<file path="src/rtl/arm_motion_sequencer_pkg.sv">
// Shared encodings and frame constants for the arm motion sequencer.
// The servo step controller imports the same frame length.
package arm_seq_pkg;

    localparam int DWELL_UNIT_DEF = 2_000_000;
    localparam int NUM_STEPS_DEF  = 8;
    localparam int DWELL_W_DEF    = 6;
    localparam int CNT_W          = 22;

    typedef enum logic [1:0] {
        OP_HOLD = 2'b00,
        OP_CW   = 2'b01,
        OP_CCW  = 2'b10,
        OP_END  = 2'b11
    } op_t;

    typedef enum logic [2:0] {
        ST_IDLE,
        ST_FETCH,
        ST_ISSUE,
        ST_DWELL,
        ST_DONE
    } state_t;

endpackage

</file>
<file path="src/rtl/arm_motion_sequencer_if.sv">
// Command/status bundle between the motion sequencer and its host.
// The master side is the sequencer; the slave side drives start/abort/pause.
interface arm_motion_sequencer_if #(
    parameter int PC_W = 3
);
    logic            start;
    logic            abort;
    logic            pause;
    logic            step_cw;
    logic            step_ccw;
    logic            busy;
    logic            done;
    logic            aborted;
    logic [PC_W-1:0] pc;

    modport master (
        input  start, abort, pause,
        output step_cw, step_ccw, busy, done, aborted, pc
    );

    modport slave (
        output start, abort, pause,
        input  step_cw, step_ccw, busy, done, aborted, pc
    );
endinterface

</file>
<file path="src/rtl/arm_motion_sequencer_rom.sv">
// Motion program ROM: entry = {op, dwell}. Replace this module to load
// a different arm program; unused slots must hold END.
module arm_seq_rom
    import arm_seq_pkg::*;
#(
    parameter int PC_W    = 3,
    parameter int DWELL_W = DWELL_W_DEF
) (
    input  logic [PC_W-1:0]    pc,
    output logic [DWELL_W+1:0] entry
);

    always_comb begin
        entry = {OP_END, DWELL_W'(0)};
        case (pc)
            PC_W'(0): entry = {OP_CW,   DWELL_W'(10)};
            PC_W'(1): entry = {OP_CW,   DWELL_W'(10)};
            PC_W'(2): entry = {OP_HOLD, DWELL_W'(25)};
            PC_W'(3): entry = {OP_CCW,  DWELL_W'(10)};
            PC_W'(4): entry = {OP_CCW,  DWELL_W'(10)};
            default:  entry = {OP_END,  DWELL_W'(0)};
        endcase
    end

endmodule

</file>
<file path="src/rtl/arm_motion_sequencer.sv">
// Plays the ROM motion program as single-cycle step pulses with per-entry
// dwell measured in servo frames.
//
//  state | meaning
//  IDLE  | waiting for start, busy low
//  FETCH | latch rom[pc] into op_q/dwell_q
//  ISSUE | step pulse (if any) visible, decide END / advance / dwell
//  DWELL | count dwell_q frames of DWELL_UNIT clocks, frozen by pause
//  DONE  | done pulse, back to IDLE
module arm_motion_sequencer
    import arm_seq_pkg::*;
#(
    parameter int DWELL_UNIT = DWELL_UNIT_DEF,
    parameter int NUM_STEPS  = NUM_STEPS_DEF,
    parameter int DWELL_W    = DWELL_W_DEF
) (
    input  logic                   clk,
    input  logic                   rst_n,
    arm_motion_sequencer_if.master bus
);

    localparam int                PC_W      = $clog2(NUM_STEPS);
    localparam logic [CNT_W-1:0]  UNIT_LAST = CNT_W'(DWELL_UNIT - 1);
    localparam logic [PC_W-1:0]   PC_LAST   = PC_W'(NUM_STEPS - 1);

    state_t               state;
    op_t                  op_q;
    logic [DWELL_W-1:0]   dwell_q;
    logic [DWELL_W-1:0]   remaining;
    logic [CNT_W-1:0]     unit_cnt;
    logic [PC_W-1:0]      pc_q;
    logic [DWELL_W+1:0]   rom_entry;
    op_t                  rom_op;
    logic                 step_cw_q, step_ccw_q, busy_q, done_q, aborted_q;

    arm_seq_rom #(.PC_W(PC_W), .DWELL_W(DWELL_W)) u_rom (
        .pc    (pc_q),
        .entry (rom_entry)
    );

    assign rom_op = op_t'(rom_entry[DWELL_W+1 -: 2]);

    always_ff @(posedge clk or negedge rst_n) begin
        if (!rst_n) begin
            state      <= ST_IDLE;
            op_q       <= OP_HOLD;
            dwell_q    <= '0;
            remaining  <= '0;
            unit_cnt   <= '0;
            pc_q       <= '0;
            step_cw_q  <= 1'b0;
            step_ccw_q <= 1'b0;
            busy_q     <= 1'b0;
            done_q     <= 1'b0;
            aborted_q  <= 1'b0;
        end else begin
            step_cw_q  <= 1'b0;
            step_ccw_q <= 1'b0;
            done_q     <= 1'b0;
            aborted_q  <= 1'b0;
            // abort outranks everything, including a coincident start
            if (bus.abort && state != ST_IDLE) begin
                state     <= ST_IDLE;
                busy_q    <= 1'b0;
                aborted_q <= 1'b1;
            end else begin
                case (state)
                    ST_IDLE: begin
                        if (bus.start && !bus.abort) begin
                            state  <= ST_FETCH;
                            pc_q   <= '0;
                            busy_q <= 1'b1;
                        end
                    end
                    ST_FETCH: begin
                        op_q       <= rom_op;
                        dwell_q    <= rom_entry[DWELL_W-1:0];
                        step_cw_q  <= (rom_op == OP_CW);
                        step_ccw_q <= (rom_op == OP_CCW);
                        state      <= ST_ISSUE;
                    end
                    ST_ISSUE: begin
                        if (op_q == OP_END) begin
                            state  <= ST_DONE;
                            done_q <= 1'b1;
                        end else if (dwell_q == '0) begin
                            if (pc_q == PC_LAST) begin
                                state  <= ST_DONE;
                                done_q <= 1'b1;
                            end else begin
                                pc_q  <= pc_q + 1'b1;
                                state <= ST_FETCH;
                            end
                        end else begin
                            unit_cnt  <= '0;
                            remaining <= dwell_q;
                            state     <= ST_DWELL;
                        end
                    end
                    ST_DWELL: begin
                        if (!bus.pause) begin
                            if (unit_cnt == UNIT_LAST) begin
                                unit_cnt  <= '0;
                                remaining <= remaining - 1'b1;
                                if (remaining == DWELL_W'(1)) begin
                                    if (pc_q == PC_LAST) begin
                                        state  <= ST_DONE;
                                        done_q <= 1'b1;
                                    end else begin
                                        pc_q  <= pc_q + 1'b1;
                                        state <= ST_FETCH;
                                    end
                                end
                            end else begin
                                unit_cnt <= unit_cnt + 1'b1;
                            end
                        end
                    end
                    ST_DONE: begin
                        state  <= ST_IDLE;
                        busy_q <= 1'b0;
                    end
                    default: begin
                        state  <= ST_IDLE;
                        busy_q <= 1'b0;
                    end
                endcase
            end
        end
    end

    assign bus.step_cw  = step_cw_q;
    assign bus.step_ccw = step_ccw_q;
    assign bus.busy     = busy_q;
    assign bus.done     = done_q;
    assign bus.aborted  = aborted_q;
    assign bus.pc       = pc_q;

endmodule
</file>
<file path="src/flat_wrapper.sv">
// flat-port wrapper written by rule: the top's interface ports become plain ports
module arm_motion_sequencer_flat import arm_seq_pkg::*;
#(
    parameter int DWELL_UNIT = DWELL_UNIT_DEF,
    parameter int NUM_STEPS  = NUM_STEPS_DEF,
    parameter int DWELL_W    = DWELL_W_DEF
)
  (clk, rst_n, bus_start, bus_abort, bus_pause, bus_step_cw, bus_step_ccw, bus_busy, bus_done, bus_aborted, bus_pc);
  arm_motion_sequencer_if bus_i ();
  input  logic clk;
  input  logic rst_n;
  input wire logic [$bits(bus_i.start)-1:0] bus_start;
  input wire logic [$bits(bus_i.abort)-1:0] bus_abort;
  input wire logic [$bits(bus_i.pause)-1:0] bus_pause;
  output wire logic [$bits(bus_i.step_cw)-1:0] bus_step_cw;
  output wire logic [$bits(bus_i.step_ccw)-1:0] bus_step_ccw;
  output wire logic [$bits(bus_i.busy)-1:0] bus_busy;
  output wire logic [$bits(bus_i.done)-1:0] bus_done;
  output wire logic [$bits(bus_i.aborted)-1:0] bus_aborted;
  output wire logic [$bits(bus_i.pc)-1:0] bus_pc;
  assign bus_i.start = bus_start;
  assign bus_i.abort = bus_abort;
  assign bus_i.pause = bus_pause;
  assign bus_step_cw = bus_i.step_cw;
  assign bus_step_ccw = bus_i.step_ccw;
  assign bus_busy = bus_i.busy;
  assign bus_done = bus_i.done;
  assign bus_aborted = bus_i.aborted;
  assign bus_pc = bus_i.pc;
  arm_motion_sequencer #(.DWELL_UNIT(DWELL_UNIT), .NUM_STEPS(NUM_STEPS), .DWELL_W(DWELL_W)) u_core (.clk(clk), .rst_n(rst_n), .bus(bus_i));
endmodule
</file>
<file path="config.mk">
export PLATFORM = ihp-sg13g2
export DESIGN_NAME = arm_motion_sequencer_flat
export DESIGN_NICKNAME = d
export VERILOG_FILES = /design/src/rtl/arm_motion_sequencer_pkg.sv /design/src/rtl/arm_motion_sequencer_if.sv /design/src/rtl/arm_motion_sequencer_rom.sv /design/src/rtl/arm_motion_sequencer.sv /design/src/flat_wrapper.sv
export SDC_FILE = /design/constraint.sdc
export NUM_CORES = 1
export LEC_CHECK = 0
export BUFFER_PORTS_ARGS = -buffer_cell sg13g2_buf_4
export CAP_MARGIN = 10
export CORE_ASPECT_RATIO = 0.7
export CORE_MARGIN = 22
export CORE_UTILIZATION = 35
export DETAILED_ROUTE_END_ITERATION = 12
export PLACE_DENSITY_LB_ADDON = 0.3
export SETUP_SLACK_MARGIN = 0.05
export SLEW_MARGIN = 10
export SYNTH_ARGS = -nofsm -noshare
export SYNTH_HDL_FRONTEND = slang
export SYNTH_HIERARCHICAL = 1
export SYNTH_SLANG_ARGS = --single-unit
</file>
<file path="constraint.sdc">
create_clock -name clk -period 2.8 [get_ports clk]
set_clock_uncertainty 0.1 [all_clocks]
set_input_delay 0.42 -clock clk [delete_from_list [all_inputs] [get_ports clk]]
set_output_delay 0.42 -clock clk [all_outputs]
set_load 0.02 [all_outputs]
</file>
---- Yosys cells after proc, flatten, opt, wreduce, memory -nomap -nowiden ----
Cells that the tools add are included.
storage, ports and cells
  register bits ........................... 47
  bits of input ports ..................... 5
operators by class
  $add $sub $neg .......................... 3
  eq/ne operators ......................... 25
  muxes and demuxes ....................... 44
  bitwise operators ....................... 1
  reduce and logical (&&, ||, !) cells .... 18
operator list
  operator                                               number
  2-to-1 mux 22 bit                                      4
  2-to-1 mux 3 bit                                       15
  one-hot mux 22 bit (2 select lines)                    1
  2-to-1 mux 6 bit                                       4
  one-hot mux 8 bit (3 select lines)                     1
  adder 22 x 1 -> 22 bit, second input constant          1
  equality test 22 x 21 -> 1 bit, second input constant  1
  2-to-1 mux 1 bit                                       14
  equality test 3 x 2 -> 1 bit, second input constant    4
  one-hot mux 3 bit (4 select lines)                     1
  one-hot mux 6 bit (2 select lines)                     1
  != test 2 x 1 -> 1 bit, second input constant          5
  != test 3 x 1 -> 1 bit, second input constant          3
  one-hot mux 3 bit (3 select lines)                     1
  AND reduction 8 bit                                    1
  equality test 3 x 1 -> 1 bit, second input constant    2
  equality test 3 bit, second input constant             2
  equality test 6 x 1 -> 1 bit, second input constant    1
  zero test 3 bit                                        2
  zero test 6 bit                                        1
  != test 2 bit, second input constant                   3
  AND reduction 6 bit                                    1
  nonzero test 3 bit                                     2
  subtractor 6 x 1 -> 6 bit, second input constant       1
  other kinds (14)                                       19

---- Longest topological paths before layout ----
Gate-level depths: netlist of run 1.
  word-level depth ........................ 7
  gate-level depth with buffers ........... 8
  gate-level depth less buffers ........... 6

---- Modules after synthesis ----
Netlist of run 1, hierarchy kept.
modules (own cells, without submodules)
  module                times used  cells an instance  area each (um^2)  seq. area each (um^2)
  arm_motion_sequencer  1           275                4572.2            2302.5
  arm_seq_rom           1           12                 107.0             0.0

---- Worst setup path before layout of run 1 ----
OpenSTA, ideal clock, no wires.
  path kind ............................... input to register
  start ................................... input port bus_pause
  end ..................................... register u_core.unit_cnt[5]
  library setup time ...................... 122 ps
  data arrival time ....................... 1221 ps
  setup slack ............................. 1356 ps
  stages on the path ...................... 8
  buffers on the path ..................... 2
  cell sequence ........................... nand2b_1 -> nor3_1 -> a21o_1 -> buf_2 -> buf_2 -> nand4_1 -> xor2_1 -> nor2_1
between the ends
  word-level cells in the longest chain between the ends .. 2
ends and longest elaborated chain
  item                                  RTL line                     source
  from (decl)                           flat_wrapper.sv:14           input wire logic [$bits(bus_i.pause)-1:0] bus_pause;
  != test 2 bit (no source line)        --
  AND reduction 5 bit (no source line)  --
  to (signal assigned)                  arm_motion_sequencer.sv:115  unit_cnt <= unit_cnt + 1'b1;
  to (decl)                             arm_motion_sequencer.sv:30   logic [CNT_W-1:0] unit_cnt;
Every way passes these cells.
A chain may end at the register's enable or synchronous reset.

---- Worst setup path after layout of run 1 ----
  start ................................... register u_core.unit_cnt[3]
  end ..................................... register u_core.pc_q[2], in the netlist u_core/bus.pc[2]
between the ends
  word-level cells in the longest chain between the ends .. 3
ends and longest elaborated chain
  item                                     RTL line                     source
  equality test 22 x 21 -> 1 bit           arm_motion_sequencer.sv:102  if (unit_cnt == UNIT_LAST) begin
  != test 2 x 1 -> 1 bit (no source line)  --
  AND reduction 8 bit (no source line)     --
  to (signal assigned)                     arm_motion_sequencer.sv:91   pc_q <= pc_q + 1'b1;
  to (signal assigned)                     arm_motion_sequencer.sv:110  pc_q <= pc_q + 1'b1;
  to (decl)                                arm_motion_sequencer.sv:31   logic [PC_W-1:0] pc_q;
Every way passes these cells.

==> results.sh, run 1 <==
export IMPL_status="finished clean"
export IMPL_finalSetupViolations=0
export IMPL_synth_seq_cells=47
export IMPL_grt_pass1_vias=2212
export IMPL_cts_sinks=47
export IMPL_drv_cap=0
export IMPL_post_route_period_util=0.631
export IMPL_dp_cells=304
export IMPL_metal4WireLength_um=28
export IMPL_r2r_start="u_core/unit_cnt[3]$_DFFE_PN0P_"
export IMPL_yosysUniqueCellTypes=32
export IMPL_grt_max_degree=9
export IMPL_p_seq_frac=0.624
export IMPL_drtPass1Iterations=4
export IMPL_fillers=827
export IMPL_slowest_stage="nand3_1"
export IMPL_grt_pass1_wl_um=13100
export IMPL_yosys_warnings=5
export IMPL_htree_levels=3
export IMPL_hp_start="u_core/remaining[5]$_DFFE_PN0P_"
export IMPL_taps=0
export IMPL_crit_buf_inv=0
export IMPL_fp_dieW_um=182
export IMPL_clk_pin_slew_ns=0.05
export IMPL_critPathKind="reg -> reg"
export IMPL_worst_pin_slew_ns=0.363
export IMPL_setup_ws_ns=1.03
export IMPL_antenna_found_initial=0
export IMPL_rsz0062_at_grt="false"
export IMPL_synth_commonest_cells="dfrbpq_1 (47), nor2_1 (27), o21ai_1 (22)"
export IMPL_antenna_left=0
export IMPL_placementRows=25
export IMPL_hold_end="u_core/remaining[5]$_DFFE_PN0P_"
export IMPL_place_gp_congestion=0.476
export IMPL_route_metal3_wl_um=4220
export IMPL_synth_most_common_cell="dfrbpq_1"
export IMPL_drcViolationCount=0
export IMPL_slew_headroom=0.855
export IMPL_endpoint_kind="register"
export IMPL_core_mm2=0.0130
export IMPL_vdd_drop_max_mv=2.34
export IMPL_clock_latency_ns=0.24
export IMPL_worstRegToRegCells=6
export IMPL_clockBufferDepth=2
export IMPL_start_util=0.359
export IMPL_p_sw_frac=0.256
export IMPL_final_area_mm2=0.00500
export IMPL_grt_use_total=0.0446
export IMPL_reg2reg_slack_ns=1.03
export IMPL_fin_util=0.384
export IMPL_p_comb_frac=0.232
export IMPL_synth_top_area_share=0.492
export IMPL_arrival_ns=1.79
export IMPL_startpoint_type="register"
export IMPL_path_cells="nand4_1 > nor2_2 > nand3_1 > a21oi_1 > and4_1 > mux2_1"
export IMPL_p_switching_mw=0.480
export IMPL_ys_seq_area_frac=0.492
export IMPL_synth_area_top_cells="dfrbpq_1 (49%), o21ai_1 (4.3%), nor2_1 (4.2%)"
export IMPL_route_vias_total=2069
export IMPL_hold_depth=2
export IMPL_syn_to_final_growth_pct=6.94
export IMPL_yosysTopAreaCell="dfrbpq_1"
export IMPL_hold_ws_ns=0.220
export IMPL_crit_family="simple AND/OR/NAND/NOR gates"
export IMPL_dieArea_mm2=0.0256
export IMPL_hold_viol=0
export IMPL_wirelength_metal2_um=3680
export IMPL_cts_inserted_buffers=9
export IMPL_dpl_instance_area_mm2=0.00487
export IMPL_drv_fanout=0
export IMPL_p_per_area_mw_per_mm2=375
export IMPL_fmax_mhz=566
export IMPL_path_max_fanout=7
export IMPL_cts_root_buf="buf_4"
export IMPL_grt_overflow_total=0
export IMPL_pwr_share_clk=0.144
export IMPL_max_stage_delay_ns=0.33
export IMPL_required_ns=2.83
export IMPL_tns_ns=0
export IMPL_r2r_end="u_core/bus.pc[2]$_DFFE_PN0P_"
export IMPL_ys_flop_type="dfrbpq_1"
export IMPL_maxSlewViolCount=0
export IMPL_post_place_ws_ns=1.03
export IMPL_io_buffers=12
export IMPL_wire_per_inst_um=25.3
export IMPL_postCtsSetupBuffers=0
export IMPL_cts_resized=0
export IMPL_hold_class="reg -> reg"
export IMPL_nets=320
export IMPL_mappedNetlistArea_mm2=0.00468
export IMPL_min_period_ns=1.77
export IMPL_internal_power_mw=1.40
export IMPL_power_mw=1.88
export IMPL_dp_hpwl_um=5930
export IMPL_antennaDiodeCount=0
export IMPL_vias_per_cell=6.59
export IMPL_p_leak_nw=519
export IMPL_synthCells=287
export IMPL_stdcell_count=314
export IMPL_detail_route_iter0_violations=77
export IMPL_synth_area_per_cell_um2=16.3
export IMPL_cts_hold_buf=0
export IMPL_cts_tree="done"
export IMPL_die_y_um=141
export IMPL_layout_drive_gt1_share=0.0796
export IMPL_io_pins=13
export IMPL_wirelength_um=7930
metal layers:
metal,vias up,part of all wire,global-route usage
Metal3,14,0.53,0.0871
Metal5,-,0.00050,0
Metal4,2,0.0035,0
Metal2,960,0.46,0.0912
Metal1,1093,-,-
cell usage in the layout, fill, tap and decap left out, drive strengths merged, types with 5 or more instances in the layout:
cell type  synthesis  routed
and3               5       5
xnor2              7       7
a21o               7       7
buf               17      42
inv               11      12
nor3              13      13
o21ai             22      22
mux2              10      10
nand2b             7       7
nand3             17      17
a21oi             17      17
and2              10      10
dfrbpq            47      47
nand4              8       8
xor2               9       9
nor2b             11      11
nor2              28      28
nor4              11      11
nand2             14      14
worst max-delay path by stage:
| stage | cells after the start | start | slack (ns) | to |
|---|---|---|---|---|
| 2_1_floorplan | 8 | bus_pause | 1.36 | u_core/unit_cnt[5]$_DFFE_PN0P_ |
| 3_3_place_gp | 8 | bus_pause | 1.04 | u_core/unit_cnt[12]$_DFFE_PN0P_ |
| 3_5_place_dp | 9 | bus_pause | 1.03 | u_core/unit_cnt[16]$_DFFE_PN0P_ |
| 4_1_cts | 6 | u_core/unit_cnt[17]$_DFFE_PN0P_ | 1.04 | u_core/bus.pc[2]$_DFFE_PN0P_ |
| 5_1_grt | 6 | u_core/unit_cnt[0]$_DFFE_PN0P_ | 0.86 | u_core/bus.pc[2]$_DFFE_PN0P_ |
| 6_report | 6 | u_core/unit_cnt[3]$_DFFE_PN0P_ | 1.03 | u_core/bus.pc[2]$_DFFE_PN0P_ |
registers in the layout (all words and copies together), names as in the netlist:
register and count:
u_core/dwell_q 6, u_core/bus.busy 1, u_core/unit_cnt 22, u_core/state 3
u_core/bus.pc 3, u_core/op_q 2, u_core/bus.step_cw 1, u_core/remaining 6
u_core/bus.step_ccw 1, u_core/bus.done 1, u_core/bus.aborted 1
power by group through the flow:
| stage | clock, mW | combinational [mW] | sequential [mW] |
|---|---|---|---|
| 6_report | 0.270 | 0.435 | 1.17 |
| 5_1_grt | 0.304 | 0.492 | 1.19 |
| 4_1_cts | 0.280 | 0.437 | 1.17 |
| 3_5_place_dp | 0 | 0.435 | 1.18 |
| 3_3_place_gp | 0 | 0.432 | 1.18 |
| 2_1_floorplan | 0 | 0.288 | 1.18 |
layout make-up:
cell class / count / area (um^2) / share of cell area
clock buffers: 9 / 131 / 0.0261
clock inverters: 1 / 5.44 / 0.00109
inverters: 11 / 59.9 / 0.0120
multi-input cells: 211 / 2160 / 0.432
flip-flops and latches: 47 / 2300 / 0.460
tie cells: 2 / 14.5 / 0.00290
repair buffers: 33 / 328 / 0.0656
logic make-up (layout without fill, tap and decap cells):
logic type,after synthesis,in the layout,synth area share
AOI/OAI and AO/OA,52,52,0.112
xor gates and xnor gates,16,16,0.0496
buffers and inverters,28,54,0.0442
DFF,47,47,0.492
muxes,10,10,0.0388
other,1,2,0.00155
and+or+nand+nor,133,133,0.262
worst register-to-register path: stages (launching register included):
cell and delay, ns:
dfrbpq_1 0.24, nand4_1 0.28, nor2_2 0.21, nand3_1 0.33, a21oi_1 0.21, and4_1 0.19, mux2_1 0.09
Note: power is estimated with default switching activity, not from simulation.
==> run 2: changes to the inputs <==
- clock period: 2.8 -> 1.86 ns (I/O delays scaled with it)
==> results.sh, run 2 (synthesis results as in run 1) <==
export IMPL_cts_tree="done"
export IMPL_dp_cells=312
export IMPL_critPathKind="reg -> reg"
export IMPL_endpoint_kind="register"
export IMPL_p_per_area_mw_per_mm2=556
export IMPL_hold_class="in -> reg"
export IMPL_p_leak_nw=512
export IMPL_die_y_um=141
export IMPL_required_ns=1.87
export IMPL_min_period_ns=1.57
export IMPL_place_gp_congestion=0.478
export IMPL_io_pins=13
export IMPL_clock_latency_ns=0.24
export IMPL_post_route_period_util=0.843
export IMPL_arrival_ns=1.58
export IMPL_antenna_found_initial=0
export IMPL_wirelength_metal2_um=3820
export IMPL_detail_route_iter0_violations=105
export IMPL_grt_pass1_vias=2158
export IMPL_rsz0062_at_grt="false"
export IMPL_top_register="u_core/unit_cnt"
export IMPL_fp_dieW_um=182
export IMPL_antennaDiodeCount=0
export IMPL_clockBufferDepth=2
export IMPL_maxSlewViolCount=0
export IMPL_slew_headroom=0.873
export IMPL_core_mm2=0.0130
export IMPL_syn_to_final_growth_pct=8.80
export IMPL_largest_reg_flops=22
export IMPL_grt_pass1_wl_um=12900
export IMPL_drcViolationCount=0
export IMPL_hold_viol=0
export IMPL_grt_overflow_total=0
export IMPL_clk_pin_slew_ns=0.04
export IMPL_cts_hold_buf=0
export IMPL_dp_hpwl_um=6120
export IMPL_metal4WireLength_um=29
export IMPL_drv_fanout=0
export IMPL_fin_util=0.391
export IMPL_final_common_cell="dfrbpq_1"
export IMPL_most_common_layout_cells="dfrbpq_1 (47), buf_1 (28), nor2_1 (27)"
export IMPL_cts_sinks=47
export IMPL_cts_inserted_buffers=9
export IMPL_wire_per_inst_um=24.8
export IMPL_vdd_drop_max_mv=3.74
export IMPL_nets=330
export IMPL_worstRegToRegCells=6
export IMPL_drv_cap=0
export IMPL_dieArea_mm2=0.0256
export IMPL_cts_root_buf="buf_4"
export IMPL_startpoint_type="register"
export IMPL_route_metal3_wl_um=4170
export IMPL_hold_depth=3
export IMPL_io_buffers=12
export IMPL_wirelength_um=8030
export IMPL_status="finished clean"
export IMPL_grt_use_total=0.0443
export IMPL_route_vias_total=2083
export IMPL_final_area_mm2=0.00509
export IMPL_grt_max_degree=9
export IMPL_reg_top3="u_core/unit_cnt: 22 flops, u_core/dwell_q: 6 flops, u_core/remaining: 6 flops"
export IMPL_antenna_left=0
export IMPL_placementRows=25
export IMPL_worst_pin_slew_ns=0.319
export IMPL_finalSetupViolations=0
export IMPL_drtPass1Iterations=4
export IMPL_tns_ns=0
export IMPL_stdcell_count=324
export IMPL_htree_levels=3
export IMPL_path_max_fanout=8
export IMPL_dpl_instance_area_mm2=0.00493
export IMPL_layout_drive_gt1_share=0.0833
export IMPL_fmax_mhz=638
export IMPL_start_util=0.359
export IMPL_vias_per_cell=6.43
export IMPL_taps=0
## run 2: worst paths after layout
check	from	to	slack, ns
hold / removal	bus_start	u_core/state[0]$_DFFE_PN0P_	0.13
min in group asynchronous	rst_n	u_core/unit_cnt[1]$_DFFE_PN0P_	0.15
hold reg to reg	u_core/unit_cnt[21]$_DFFE_PN0P_	u_core/unit_cnt[21]$_DFFE_PN0P_	0.22
setup reg to reg	u_core/unit_cnt[7]$_DFFE_PN0P_	u_core/state[0]$_DFFE_PN0P_	0.29
setup / recovery	u_core/unit_cnt[7]$_DFFE_PN0P_	u_core/state[0]$_DFFE_PN0P_	0.29
max in group asynchronous	rst_n	u_core/bus.step_ccw$_DFF_PN0_	1.07
## run 2: repair_timing
| item | 4_1_cts | 5_1_grt |
|---|---|---|
| endpoints found under the hold margin | 0 | 0 |
| resized for setup | 0 | 0 |
| setup endpoints to repair | 0 | 2 |
| setup buffers | 0 | 2 |
## run 2: per-stage QoR
stage	setup WS (ns)	power (mW)	hold WS, ns
CTS	0.188	2.85	0.111
global placement	0.250	2.44	0.204
finish	0.292	2.83	0.131
floorplan	0.454	2.21	0.179
global route	0.133	2.98	0.127
detailed placement	0.206	2.45	0.211
## run 2: report_power, final
group,internal [mW],total (mW),switching [mW]
logic,0.295,0.666,0.371
clock network,0.179,0.399,0.219
registers,1.64,1.77,0.127
## run 2: critical path: stages (launching register included)
cell	delay, ns
dfrbpq_1	0.21
or4_1	0.21
nor4_1	0.19
and3_1	0.30
nor2_1	0.16
nor4_1	0.20
nor3_1	0.07
## run 2: cell type report
class	count	area (um^2)
clock buffer	9	131
clock inverter	1	5.44
fill	830	7930
inverter	11	59.9
multi-input combinational	211	2160
sequential	47	2300
tie	2	14.5
timing repair buffer	43	415
## run 2: routing by layer
layer	up-vias	global-route usage	share of wire
Metal4	2	0	0.0036
Metal2	949	0.0986	0.48
Metal5	-	0	0.00025
Metal3	17	0.0805	0.52
Metal1	1115	-	-
==> run 3: changes to the inputs <==
- clock period: 1.86 -> 1.35 ns (I/O delays scaled with it)
==> results.sh, run 3 (synthesis results as in run 1) <==
export IMPL_place_gp_congestion=0.476
export IMPL_post_route_period_util=1.05
export IMPL_required_ns=1.36
export IMPL_cts_sinks=47
export IMPL_dieArea_mm2=0.0256
export IMPL_critPathKind="reg -> reg"
export IMPL_slew_headroom=0.909
export IMPL_hold_viol=0
export IMPL_nets=418
export IMPL_grt_overflow_total=0
export IMPL_taps=0
export IMPL_placementRows=25
export IMPL_grt_pass1_wl_um=15500
export IMPL_hold_class="in -> reg"
export IMPL_grt_max_degree=9
export IMPL_grt_pass1_vias=2533
export IMPL_vdd_drop_max_mv=5.97
export IMPL_finalSetupViolations=19
export IMPL_dp_hpwl_um=7290
export IMPL_rsz0062_at_grt="true"
export IMPL_fp_dieW_um=182
export IMPL_top_register="u_core/unit_cnt"
export IMPL_max_stage_delay_ns=0.22
export IMPL_antennaDiodeCount=0
export IMPL_cts_tree="done"
export IMPL_drcViolationCount=0
export IMPL_violations="negative setup slack"
export IMPL_final_area_mm2=0.00618
export IMPL_most_common_layout_cells="buf_1 (100), dfrbpq_1 (37), buf_4 (24)"
export IMPL_maxSlewViolCount=0
export IMPL_p_per_area_mw_per_mm2=711
export IMPL_drv_fanout=0
export IMPL_fmax_mhz=705
export IMPL_endpoint_kind="register"
export IMPL_largest_reg_flops=22
export IMPL_die_y_um=141
export IMPL_arrival_ns=1.43
export IMPL_layout_drive_gt1_share=0.228
export IMPL_htree_levels=3
export IMPL_slowest_stage="or4_1"
export IMPL_detail_route_iter0_violations=115
export IMPL_grt_use_total=0.0526
export IMPL_startpoint_type="register"
export IMPL_setup_ws_ns=-0.0690
export IMPL_cts_inserted_buffers=9
export IMPL_final_common_cell="buf_1"
export IMPL_crit_start="u_core/unit_cnt[7]$_DFFE_PN0P_"
export IMPL_core_mm2=0.0130
export IMPL_io_pins=13
export IMPL_cts_root_buf="buf_4"
export IMPL_p_leak_nw=458
export IMPL_hp_start="bus_abort"
export IMPL_drtPass1Iterations=4
export IMPL_status="finished, violations left"
export IMPL_path_max_fanout=4
export IMPL_io_buffers=12
export IMPL_antenna_left=0
export IMPL_post_place_ws_ns=-0.0875
export IMPL_reg_top3="u_core/unit_cnt: 22 flops, u_core/dwell_q: 6 flops, u_core/remaining: 6 flops"
export IMPL_antenna_found_initial=0
export IMPL_fin_util=0.475
export IMPL_path_cells="or4_1 > nor4_2 > and3_2 > buf_2 > nor2_2 > nor2b_1 > mux2_1"
export IMPL_r2r_start="u_core/unit_cnt[7]$_DFFE_PN0P_"
export IMPL_dpl_instance_area_mm2=0.00547
export IMPL_hold_ws_ns=0.0440
export IMPL_drv_cap=0
export IMPL_syn_to_final_growth_pct=32.0
export IMPL_vias_per_cell=5.99
export IMPL_wirelength_um=10100
export IMPL_clk_pin_slew_ns=0.05
export IMPL_start_util=0.359
export IMPL_clock_latency_ns=0.23
export IMPL_clockBufferDepth=2
export IMPL_worst_pin_slew_ns=0.229
export IMPL_min_period_ns=1.42
export IMPL_route_vias_total=2497
export IMPL_wire_per_inst_um=24.2
-- run 3: worst paths after layout --
check,end,slack (ns),cells after the start
min in group asynchronous,u_core/bus.aborted$_DFF_PN0_,0.20,2
worst max register to register,u_core/bus.pc[0]$_DFFE_PN0P_,-0.07,7
worst min-delay path,u_core/state[0]$_DFFE_PN0P_,0.04,2
worst max-delay path,u_core/bus.pc[0]$_DFFE_PN0P_,-0.07,7
worst min register to register,u_core/unit_cnt[6]$_DFFE_PN0P_,0.22,2
max in group asynchronous,u_core/unit_cnt[1]$_DFFE_PN0P_,0.75,3
-- run 3: layout make-up --
type	count	area, um^2
Clock buffer	14	167
Clock inverter	1	5.44
Fill cell	780	6840
Inverter	11	59.9
Multi-Input combinational cell	211	2400
Sequential cell	47	2320
Tie cell	2	14.5
Timing Repair Buffer	131	1210
-- run 3: where the power goes --
part	internal (mW)	switching, mW
Combinational	0.640	0.762
Clock	0.289	0.314
Sequential	2.27	0.114
-- run 3: worst max-delay path: cells and delay by family, from the launching register on --
kind / cells / cell delay, ns
buffers and inverters: 1 / 0.09
flip-flops: 1 / 0.20
multiplexers: 1 / 0.17
AND/OR/NAND/NOR: 5 / 0.74
-- run 3: routing by layer --
metal | global-route usage | vias to the layer above | routed length, um
Metal5 | 0 | - | 0
Metal4 | 0 | 0 | 277
Metal3 | 0.0914 | 65 | 4710
Metal2 | 0.123 | 1134 | 5100
Metal1 | - | 1298 | -
-- run 3: per-stage QoR --
| step | setup TNS (ns) | instances | power, mW |
|---|---|---|---|
| CTS | -0.214 | 409 | 4.27 |
| finish | -0.845 | 417 | 4.39 |
| detailed placement | -0.913 | 377 | 3.59 |
| floorplan | -0.0171 | 288 | 3.06 |
| global placement | -0.141 | 377 | 3.57 |
| global route | -2.26 | 417 | 4.61 |
-- run 3: what timing repair did --
action                                  in CTS  in global routing
endpoints found under the setup margin      30                 35
pin swaps                                   15                 39
hold buffers                                 0                  0
setup buffers                               17                 11
resized for setup                           19                 36
